**src/rtl/display_pkg.sv**
```systemverilog
// Shared constants for the six-digit seven-segment display path.
package display_pkg;

  localparam int NUM_DIGITS = 6;

  localparam logic [2:0] DIG_SEC_ONES = 3'd0;
  localparam logic [2:0] DIG_SEC_TENS = 3'd1;
  localparam logic [2:0] DIG_MIN_ONES = 3'd2;
  localparam logic [2:0] DIG_MIN_TENS = 3'd3;
  localparam logic [2:0] DIG_HR_ONES  = 3'd4;
  localparam logic [2:0] DIG_HR_TENS  = 3'd5;

  // Active-low segment patterns, bit order {CG,CF,CE,CD,CC,CB,CA}.
  localparam logic [6:0] SEG_BLANK = 7'h7F;
  localparam logic [6:0] SEG_0     = 7'b1000000;
  localparam logic [6:0] SEG_1     = 7'b1111001;
  localparam logic [6:0] SEG_2     = 7'b0100100;
  localparam logic [6:0] SEG_3     = 7'b0110000;
  localparam logic [6:0] SEG_4     = 7'b0011001;
  localparam logic [6:0] SEG_5     = 7'b0010010;
  localparam logic [6:0] SEG_6     = 7'b0000010;
  localparam logic [6:0] SEG_7     = 7'b1111000;
  localparam logic [6:0] SEG_8     = 7'b0000000;
  localparam logic [6:0] SEG_9     = 7'b0010000;

endpackage

```
**src/rtl/seg7_decoder.sv**
```systemverilog
// BCD to active-low seven-segment decoder; codes 10..15 show blank.
module seg7_decoder
  import display_pkg::*;
(
  input  logic [3:0] bcd,
  output logic [6:0] seg
);

  // Pure lookup, anything outside 0..9 is dark.
  always_comb begin
    seg = SEG_BLANK;
    case (bcd)
      4'd0:    seg = SEG_0;
      4'd1:    seg = SEG_1;
      4'd2:    seg = SEG_2;
      4'd3:    seg = SEG_3;
      4'd4:    seg = SEG_4;
      4'd5:    seg = SEG_5;
      4'd6:    seg = SEG_6;
      4'd7:    seg = SEG_7;
      4'd8:    seg = SEG_8;
      4'd9:    seg = SEG_9;
      default: seg = SEG_BLANK;
    endcase
  end

endmodule

```
**src/rtl/display_scan_controller.sv**
```systemverilog
// Time-multiplexed scan of six BCD digits onto one seven-segment bus.
module display_scan_controller
  import display_pkg::*;
#(
  parameter int DIV       = 16_667,
  parameter int BLINK_DIV = 50_000_000
) (
  input  logic        clk,
  input  logic        rst,
  input  logic [23:0] digits_in,
  input  logic        blank_lz,
  input  logic [5:0]  blink_mask,
  output logic [2:0]  counter,
  output logic [6:0]  seg,
  output logic        dp,
  output logic        frame_start
);

  localparam int PW = $clog2(DIV);
  localparam int BW = $clog2(BLINK_DIV);

  logic [PW-1:0] prescaler;
  logic [BW-1:0] blink_cnt;
  logic          blink_phase;
  logic [23:0]   snapshot;
  logic          tick;
  logic          frame_end;
  logic          blink_wrap;
  logic [3:0]    nibble;
  logic [6:0]    dec_seg;
  logic          blank;

  // Slot timing and blanking conditions for the digit currently selected.
  always_comb begin
    tick       = (prescaler == PW'(DIV - 1));
    frame_end  = tick && (counter == DIG_HR_TENS);
    blink_wrap = (blink_cnt == BW'(BLINK_DIV - 1));
    nibble     = snapshot[{counter, 2'b00} +: 4];
    blank      = ((counter == DIG_HR_TENS) && blank_lz && (nibble == 4'd0)) ||
                 (blink_phase && blink_mask[counter]);
  end

  seg7_decoder u_dec (
    .bcd (nibble),
    .seg (dec_seg)
  );

  // Refresh prescaler, digit select, per-frame snapshot and frame pulse.
  always_ff @(posedge clk) begin
    if (rst) begin
      prescaler   <= '0;
      counter     <= DIG_SEC_ONES;
      snapshot    <= '0;
      frame_start <= 1'b0;
    end else begin
      prescaler   <= tick ? '0 : prescaler + PW'(1);
      frame_start <= frame_end;
      if (frame_end) begin
        counter  <= DIG_SEC_ONES;
        snapshot <= digits_in;
      end else if (tick) begin
        counter <= counter + 3'd1;
      end
    end
  end

  // Free-running blink phase, independent of the scan timing.
  always_ff @(posedge clk) begin
    if (rst) begin
      blink_cnt   <= '0;
      blink_phase <= 1'b0;
    end else begin
      blink_cnt <= blink_wrap ? '0 : blink_cnt + BW'(1);
      if (blink_wrap) blink_phase <= ~blink_phase;
    end
  end

  // Output register: one clock behind counter to match the anode register.
  always_ff @(posedge clk) begin
    if (rst) begin
      seg <= SEG_BLANK;
      dp  <= 1'b1;
    end else begin
      seg <= blank ? SEG_BLANK : dec_seg;
      dp  <= !((counter == DIG_MIN_ONES) || (counter == DIG_HR_ONES));
    end
  end

endmodule

```
**config.mk**
```make
export PLATFORM = asap7
export DESIGN_NAME = display_scan_controller
export DESIGN_NICKNAME = d
export VERILOG_FILES = /design/src/rtl/display_pkg.sv /design/src/rtl/seg7_decoder.sv /design/src/rtl/display_scan_controller.sv
export SDC_FILE = /design/constraint.sdc
export NUM_CORES = 1
export LEC_CHECK = 0
export ABC_CLOCK_PERIOD_IN_PS = 368
export BUFFER_PORTS_ARGS = -buffer_cell BUFx2_ASAP7_75t_R
export CORE_MARGIN = 2.5
export CORE_UTILIZATION = 25
export CORNER = TC
export CTS_CLUSTER_DIAMETER = 8
export DETAILED_ROUTE_END_ITERATION = 10
export PLACE_DENSITY = 0.48
export SLEW_MARGIN = 20
export SYNTH_ARGS = -nofsm -noshare
export SYNTH_HDL_FRONTEND = slang
export SYNTH_SLANG_ARGS = --single-unit
```
**constraint.sdc**
```tcl
# times in ps, capacitances in fF
create_clock -name clk -period 368 [get_ports clk]
set_input_delay 36.8 -clock clk [delete_from_list [all_inputs] [get_ports clk]]
set_output_delay 36.8 -clock clk [all_outputs]
set_load 3 [all_outputs]
```
==> run summary, run 1 <==
Leakage power total: 0.0530 uW
Final HPWL DP: 736 microns
Max Fclk: 3.03 GHz
DR WL M3: 397 microns
Drt wl/cell: 1.73 microns
Max FO, Critical Path: 5
GRT Util Overall: 3.26%
Routed WL: 953 microns
Switch Pwr: 93.4 uW
Layout filler cell count: 885
Startpoint types: flip-flop
Hold Buf Count CTS: 24
Max transition margin: 57.5%
Commonest cells in the netlist: DFFHQNx1, INVx1, AND3x1, NAND2x1, AO22x1
Post-route non-filler standard cell count: 550
DR pass1 iterations: 4
Most common cell on crit path: OR5x1
Area grow syn2layout: 18.9%
Synthesized flop and latch total: 78
Dominant synthesized flop cell: DFFHQNx1
Kind of end point of the critical path: flip-flop
Avg Cell Area, Syn: 0.135 sq um
Switching Share: 22.3%
TritonCTS clock tree: done
M4 Routed Length: 61 microns
Cell Int Power: 326 uW
Reg2Reg Depth: 6
Overall Power: 420 uW
PwrDens: 7130 nW/um^2
CTS Sinks: 78
CTS clk-pin slew, worst paths: 23 ps
Crit path kind: reg2reg
Hold depth: 3
Worst-margin pin slew: 136 ps
Initial DRC count: 36
Setup TNS: 0 ps
WL M2: 436 microns
Status: finished, final reports clean
Peak supply drop: 0.00158 V
Nets: 477
Post-Synthesis Cells: 367
CTS HTree Levels: 3
Row cnt: 51
Leading cell type by number of instances after synthesis: DFFHQNx1
Final setup viols: 0
Yosys top cell by area: DFFHQNx1
Max Cap Viol: 0
Die Width: 19.1 microns
Final ANT Viol Nets: 0
Routability cong.: 0.501
Tmin final: 330 ps
Die height: 19.1 microns
CP max stage cell: DFFHQNx1
Core ar.: 193 sq um
Final worst-path setup slack: 38.2 ps
Place WS: 37.3 ps
Clk_skew: 4.30 ps
Synth top area share: 45.9%
Logic pwr share: 5.9%
Cells after DPL: 511
Remaining DRCs: 0
Seq/Total Area, Yosys: 45.9%
Final hold violations: 0
Ys Warns: 1
Count of pins over their slew limit: 0
Worst skew pair latency: 63 ps
Mean number of vias per cell: 5.91
RSZ-0062 raised after global routing: false
Ports: 45
Initial Util: 25.7%
Crit path cell chain: OR5x1, OR4x1, OR5x1, OR3x1, XOR2x2, AND2x4
Share of synthesized registers carrying an async set or reset: 0%
Slowest cell delay on critical path: 65 ps
Synth Cell Area: 49.5 sq um
Vias: 3253
Clock buffer count from CTS: 9
Cells resized by post-CTS repair: 0
Postcts setup bufs: 0
First-pass GRT wire length: 1520 microns
Sequential Power Share: 60.4%
Buf+Inv Stages, Crit Path: 0
Layout cell share with drive strength beyond 1: 33.9%
Data arrival, critical path: 382 ps
CTS root buf: BUFx4
Final period util: 89.6%
Max Buffers Root-to-Sink: 2
Die area: 364 sq um
Port-buffer cells: 44
WP depth: 6
Mapped Nets: 400
Vias in the first global route: 3136
Top delay family on crit path: simple AND/OR/NAND/NOR gates
Hold crit path type: in2reg
Synth cell types: 28
Required @ worst endpoint: 420 ps
Antenna fix cells: 0
Overall overflow remaining after global route: 0
Non-Filler Cell Area, Final: 58.9 sq um
Clock network power share: 33.7%
Largest net degree at the start of global routing: 26
Synth top area cells: DFFHQNx1, AND3x1, AO22x1
Placed cell areas: 55.7 sq um
-- layout by cell type (no fill, tap or decap), types with 2 or more instances in the layout --
| master | Yosys | final |
|---|---|---|
| XOR2x2 | 8 | 8 |
| BUFx2 | 13 | 72 |
| OA211x2 | 8 | 8 |
| AND4x1 | 4 | 4 |
| AO21x1 | 10 | 10 |
| AND5x1 | 2 | 2 |
| AND3x1 | 36 | 36 |
| AO221x1 | 3 | 3 |
| AO22x1 | 24 | 24 |
| AOI21x1 | 3 | 3 |
| OR3x1 | 19 | 19 |
| INVx1 | 45 | 45 |
| BUFx4 | 0 | 9 |
| NAND2x1 | 32 | 32 |
| AND2x2 | 15 | 15 |
| OR5x1 | 5 | 5 |
| NOR2x1 | 13 | 13 |
| OAI21x1 | 11 | 11 |
| OA21x2 | 5 | 5 |
| BUFx3 | 1 | 12 |
| XNOR2x2 | 5 | 5 |
| OR4x1 | 8 | 8 |
| OR2x2 | 14 | 14 |
| DFFHQNx1 | 78 | 78 |
-- worst paths after layout --
check	start	endpoint	slack [ps]
setup / recovery	prescaler[3]	prescaler[14]	38
hold / removal	digits_in[18]	snapshot[18]	7
setup reg to reg	prescaler[3]	prescaler[14]	38
hold reg to reg	snapshot[16]	snapshot[16]	66
-- state kept, by name (all words and copies together) (netlist names) --
register and count:
blink_cnt 26, blink_phase 1, counter 3, dp 1
frame_start 1, prescaler 15, seg 7, snapshot 24
-- worst reg2reg max path, stage delays in order, from the launching register on --
cell and delay [ps]:
DFFHQNx1 65, OR5x1 55, OR4x1 52, OR5x1 55, OR3x1 36, XOR2x2 37, AND2x4 18
-- per-layer routing --
layer	GRT usage [%]	vias to the layer above	share of wire [%]
M1	-	1409	-
M2	7.29	1688	46
M3	5.59	113	42
M4	1.39	43	6.4
M5	1.82	0	6.1
M6	0	0	0
M7	0	-	0
-- power groups by stage --
stage	clock [uW]	sequential [uW]	combinational, uW
after floorplan	0	264	11.6
after global placement	0	264	20.8
after detailed placement	0	264	20.9
after CTS	146	253	25.3
after global routing	155	253	26.4
final	142	253	24.9
-- layout make-up --
| type | instances | area, sq um | area share [%] |
|---|---|---|---|
| Timing Repair Buffer | 80 | 6.01 | 10.2 |
| Multi-Input combinational cell | 230 | 23.8 | 40.4 |
| Clock buffer | 14 | 1.33 | 2.25 |
| Inverter | 45 | 1.97 | 3.34 |
| Sequential cell | 78 | 22.7 | 38.6 |
| Tap cell | 102 | 2.97 | 5.05 |
| Clock inverter | 1 | 0.0729 | 0.124 |
-- kinds of logic after synthesis --
family | Yosys count | synth area share, %
AO/OA/AOI/OAI | 66 | 16.0
XOR/XNOR | 13 | 4.21
buffers and inverters | 59 | 6.06
flip-flops | 78 | 45.9
AND/OR/NAND/NOR | 151 | 27.8
-- stage by stage --
stage | hold slack (ps) | util (%)
floorplan | 43.9 | -
global placement | 60.5 | 28.9
detailed placement | 60.8 | 28.9
CTS | 4.03 | 30.6
global route | 2.43 | 30.6
finish | 7.22 | 30.6
Power figures use the tool's default switching activity.
==> run 2, diff against run 1 <==
--- a/config.mk
+++ b/config.mk
@@ -7,12 +7,14 @@
 export LEC_CHECK = 0
 export ABC_CLOCK_PERIOD_IN_PS = 368
 export BUFFER_PORTS_ARGS = -buffer_cell BUFx2_ASAP7_75t_R
+export CELL_PAD_IN_SITES_DETAIL_PLACEMENT = 1
+export CELL_PAD_IN_SITES_GLOBAL_PLACEMENT = 1
 export CORE_MARGIN = 2.5
 export CORE_UTILIZATION = 25
 export CORNER = TC
 export CTS_CLUSTER_DIAMETER = 8
 export DETAILED_ROUTE_END_ITERATION = 10
-export PLACE_DENSITY = 0.48
+export PLACE_DENSITY = 0.55
 export SLEW_MARGIN = 20
 export SYNTH_ARGS = -nofsm -noshare
 export SYNTH_HDL_FRONTEND = slang
==> run 2 against run 1 <==
Power increased by 10%. Via count increased by 1.3%. Combinational power increased by 2%. Critical path depth unchanged. Routed wire length increased by 6.5%. Final cell count increased by 0.36%. Sequential share of layout area decreased by 0.45 points.
==> run summary, run 2 (synthesis results as in run 1) <==
TritonCTS clock tree: done
Required @ worst endpoint: 419 ps
Non-Filler Cell Area, Final: 59.6 sq um
Max FFs per register: 26
CTS clk-pin slew, worst paths: 25 ps
Tmin final: 335 ps
Max Fclk: 2.99 GHz
Postcts setup bufs: 0
Overall overflow remaining after global route: 0
Area of the multi-input gates: 23.8 sq um
Initial Util: 25.7%
CTS HTree Levels: 3
DR WL M3: 464 microns
Flop2flop setup slack: 33 ps
Final worst-path setup slack: 33.2 ps
Routed WL: 1020 microns
Row cnt: 51
Antenna fix cells: 0
Die area: 364 sq um
Crit path kind: reg2reg
Vias: 3294
Remaining DRCs: 0
Max transition margin: 57.3%
Data arrival, critical path: 386 ps
M4 Routed Length: 53 microns
Commonest non-fill, non-tap cell in the layout: DFFHQNx1
First-pass GRT wire length: 1620 microns
Post-route non-filler standard cell count: 552
PwrDens: 7780 nW/um^2
Nets: 478
Leakage power total: 0.0540 uW
Final setup viols: 0
Reg area: 22.7 sq um
Setup TNS: 0 ps
Layout cell share with drive strength beyond 1: 34.2%
Worst skew pair latency: 65 ps
DR pass1 iterations: 4
Max Cap Viol: 0
RSZ-0062 raised after global routing: false
CTS Sinks: 78
Largest regs: blink_cnt: 26 flops, snapshot: 24 flops, prescaler: 15 flops
Port-buffer cells: 44
Ports: 45
Die Width: 19.1 microns
Count of pins over their slew limit: 0
Reg2reg start: prescaler[3]
Vias in the first global route: 3267
Final period util: 91.0%
Hold Buf Count CTS: 24
Area grow syn2layout: 20.3%
Max Buffers Root-to-Sink: 2
Drt wl/cell: 1.84 microns
WL M2: 440 microns
Die height: 19.1 microns
Reg2Reg Depth: 6
Peak supply drop: 0.00174 V
Final hold violations: 0
Hold crit path type: in2reg
CTS root buf: BUFx4
Placed cell areas: 55.8 sq um
Cells after DPL: 512
Critical Path End: prescaler[14]
Mean number of vias per cell: 5.97
Final HPWL DP: 775 microns
Core ar.: 193 sq um
Cells resized by post-CTS repair: 0
Layout filler cell count: 1071
Startpoint types: flip-flop
Largest Register: blink_cnt
Routability cong.: 0.514
Max FO, Critical Path: 5
Worst-margin pin slew: 137 ps
Initial DRC count: 39
FF-to-FF End: prescaler[14]
Most frequent cells in the layout: DFFHQNx1, BUFx2, INVx1
Worst setup startpoint: prescaler[3]
GRT Util Overall: 3.47%
Clk_skew: 4.85 ps
Kind of end point of the critical path: flip-flop
Status: finished, final reports clean
Place WS: 33.3 ps
Final ANT Viol Nets: 0
Clock buffer count from CTS: 9
Largest net degree at the start of global routing: 26
[run 2: cell count changes in the layout (fill, tap and decap cells not counted), sizes merged]
cell  previous run  this run
INV             46        48
[run 2: routing by layer]
| layer | share of wire, % | global-route usage, % | up-vias |
|---|---|---|---|
| M1 | - | - | 1412 |
| M2 | 43 | 7.42 | 1753 |
| M3 | 46 | 6.51 | 89 |
| M4 | 5.2 | 1.40 | 40 |
| M5 | 5.6 | 1.63 | 0 |
| M6 | 0 | 0 | 0 |
| M7 | 0 | 0 | - |
[run 2: area by class of cell]
cell class / count / share of cell area (%)
inverters: 45 / 3.30
clock buffers: 13 / 2.94
well taps: 102 / 4.99
multi-input cells: 230 / 39.9
repair buffers: 81 / 10.2
clock inverters: 3 / 0.440
flip-flops and latches: 78 / 38.2
[run 2: per-stage QoR]
step                      util, %  hold WS (ps)  total power, uW
after floorplan                 -          43.9              276
after global placement       29.0          60.5              285
after detailed placement     29.0          60.7              285
after CTS                    30.9          1.21              470
after global routing         30.9         0.250              478
final                        30.9          5.94              464
[run 2: worst min path at each step]
stage                  start      endpoint  slack [ps]  cells after the start
2_1_floorplan   digits_in[0]   snapshot[0]          44                      1
3_3_place_gp    digits_in[8]   snapshot[8]          60                      2
3_5_place_dp   digits_in[20]  snapshot[20]          61                      2
4_1_cts        digits_in[20]  snapshot[20]           1                      3
5_1_grt        digits_in[18]  snapshot[18]         0.2                      3
6_report       digits_in[16]  snapshot[16]           6                      3
[run 2: report_power, final]
| part | leakage, uW | internal (uW) | switching, uW |
|---|---|---|---|
| combinational | 0.0342 | 14.7 | 10.9 |
| sequential | 0.0171 | 251 | 1.84 |
| clock | 0.00261 | 94.0 | 91.1 |
[run 2: worst max-delay path, cell delays in order, from the launching register on]
cell,delay (ps)
DFFHQNx1,67
OR5x1,66
OR4x1,46
OR5x1,52
OR3x1,36
XOR2x2,36
AND2x4,18
==> run 3, diff against run 2 <==
--- a/config.mk
+++ b/config.mk
@@ -7,14 +7,12 @@
 export LEC_CHECK = 0
 export ABC_CLOCK_PERIOD_IN_PS = 368
 export BUFFER_PORTS_ARGS = -buffer_cell BUFx2_ASAP7_75t_R
-export CELL_PAD_IN_SITES_DETAIL_PLACEMENT = 1
-export CELL_PAD_IN_SITES_GLOBAL_PLACEMENT = 1
 export CORE_MARGIN = 2.5
 export CORE_UTILIZATION = 25
 export CORNER = TC
 export CTS_CLUSTER_DIAMETER = 8
 export DETAILED_ROUTE_END_ITERATION = 10
-export PLACE_DENSITY = 0.55
+export PLACE_DENSITY = 0.54
 export SLEW_MARGIN = 20
 export SYNTH_ARGS = -nofsm -noshare
 export SYNTH_HDL_FRONTEND = slang
==> constraint.sdc (replaced) <==
# times in ps, capacitances in fF
create_clock -name clk -period 368 [get_ports clk]
set_input_delay 36.8 -clock clk [delete_from_list [all_inputs] [get_ports clk]]
set_output_delay 36.8 -clock clk [all_outputs]
set_load 10 [all_outputs]
==> run 3 against run 2 <==
Worst setup slack improved by 4.7 ps. Power barely moved. Hold slack got worse by 0.066 ps. Clock power barely moved. Combinational power rose by 12%. Largest cell class unchanged.
==> run summary, run 3 (synthesis results as in run 1) <==
Max Buffers Root-to-Sink: 2
Clk_skew: 4.66 ps
Hold crit path type: in2reg
Final ANT Viol Nets: 0
CTS clk-pin slew, worst paths: 24 ps
Final setup viols: 0
Largest regs: blink_cnt: 26 flops, snapshot: 24 flops, prescaler: 15 flops
CTS root buf: BUFx4
Tmin final: 330 ps
Max FFs per register: 26
Clock buffer count from CTS: 9
Row cnt: 51
First-pass GRT wire length: 1490 microns
Kind of end point of the critical path: flip-flop
Final hold violations: 0
Max Cap Viol: 0
Switch Pwr: 99.8 uW
Cells after DPL: 509
Final period util: 89.7%
GRT Util Overall: 3.16%
Routed WL: 932 microns
Hold depth: 3
Slowest cell delay on critical path: 66 ps
Postcts setup bufs: 0
Mean number of vias per cell: 6.02
Startpoint types: flip-flop
Remaining DRCs: 0
Buf+Inv Stages, Crit Path: 0
Antenna fix cells: 0
Worst skew pair latency: 65 ps
Min Hold Slack: 5.88 ps
Cell Int Power: 364 uW
WP depth: 6
RSZ-0062 raised after global routing: false
Required @ worst endpoint: 422 ps
Reg2Reg Depth: 6
Commonest non-fill, non-tap cell in the layout: DFFHQNx1
WL M2: 418 microns
Nets: 479
DR pass1 iterations: 4
Most frequent cells in the layout: DFFHQNx1, BUFx2, INVx1
CTS HTree Levels: 3
Max Fclk: 3.03 GHz
Setup TNS: 0 ps
DR WL M3: 394 microns
Top delay family on crit path: simple AND/OR/NAND/NOR gates
Routability cong.: 0.512
TritonCTS clock tree: done
Peak supply drop: 0.00180 V
Most common cell on crit path: OR5x1
Clock network power share: 39.3%
Max transition margin: 55.8%
M4 Routed Length: 65 microns
Overall Power: 464 uW
Data arrival, critical path: 384 ps
Core ar.: 193 sq um
Max FO, Critical Path: 5
Crit path cell chain: OR5x1, OR4x1, OR5x1, OR3x1, XOR2x2, AND2x4
Post-route non-filler standard cell count: 552
Leakage power total: 0.0540 uW
Final HPWL DP: 704 microns
CP max stage cell: DFFHQNx1
Die area: 364 sq um
Vias: 3321
Layout cell share with drive strength beyond 1: 34.2%
Crit path kind: reg2reg
Switching Share: 21.5%
Logic pwr share: 6.1%
Worst-margin pin slew: 141 ps
Initial Util: 25.7%
Overall overflow remaining after global route: 0
Die height: 19.1 microns
Ports: 45
Count of pins over their slew limit: 0
Final Core Density: 31.0%
Port-buffer cells: 44
Largest net degree at the start of global routing: 26
PwrDens: 7780 nW/um^2
Status: finished, final reports clean
Largest Register: blink_cnt
Sequential Power Share: 54.6%
Vias in the first global route: 3145
Initial DRC count: 92
Die Width: 19.1 microns
Drt wl/cell: 1.69 microns
CTS Sinks: 78
Area grow syn2layout: 20.4%
## run 3: cell count changes in the layout (fill, tap and decap cells not counted), sizes merged
| cell | change |
|---|---|
| BUF | +2 |
| INV | -2 |
## run 3: path summary, 6_finish.rpt
path / start / endpoint / slack [ps]
hold / removal: digits_in[19] / snapshot[19] / 6
setup / recovery: prescaler[3] / prescaler[14] / 38
setup reg to reg: prescaler[3] / prescaler[14] / 38
hold reg to reg: blink_cnt[4] / blink_cnt[4] / 66
## run 3: layout make-up
type | count | area, sq um
fillers | 858 | 133
well taps | 102 | 2.97
flip-flops and latches | 78 | 22.7
clock inverters | 1 | 0.0729
inverters | 45 | 1.97
clock buffers | 14 | 1.91
repair buffers | 82 | 6.18
multi-input cells | 230 | 23.8
## run 3: repair_timing
action                                 in CTS  in global routing
gates resized for setup                     0                  0
hold buffers                               24                  4
endpoints found under the hold margin      24                  4
## run 3: power by group through the flow
stage / Sequential (uW) / Clock, uW / Combinational [uW]
floorplan: 264 / 0 / 14.4
finish: 253 / 182 / 28.5
global route: 253 / 196 / 29.9
CTS: 253 / 186 / 28.2
global placement: 264 / 0 / 23.5
detailed placement: 264 / 0 / 23.7
## run 3: routing by layer
metal  GRT usage, %  up-vias  share of wire (%)
M4             1.73       39                7.0
M2             6.99     1750                 45
M5             1.42        0                5.8
M1                -     1413                  -
M7                0        -                  0
M3             5.43      119                 42
M6                0        0                  0
## run 3: through the flow
| step | setup WS [ps] | cell area (sq um) |
|---|---|---|
| 5_1_grt | 29.7 | 59.6 |
| 4_1_cts | 38.1 | 59.4 |
| 3_3_place_gp | 39.1 | 55.6 |
| 3_5_place_dp | 36.7 | 55.6 |
| 6_report | 37.9 | 59.6 |
| 2_1_floorplan | 20.3 | 49.5 |
## run 3: worst min-delay path, cell delays in order
cell,delay (ps)
BUFx2,15
BUFx2,17
AO22x1,18
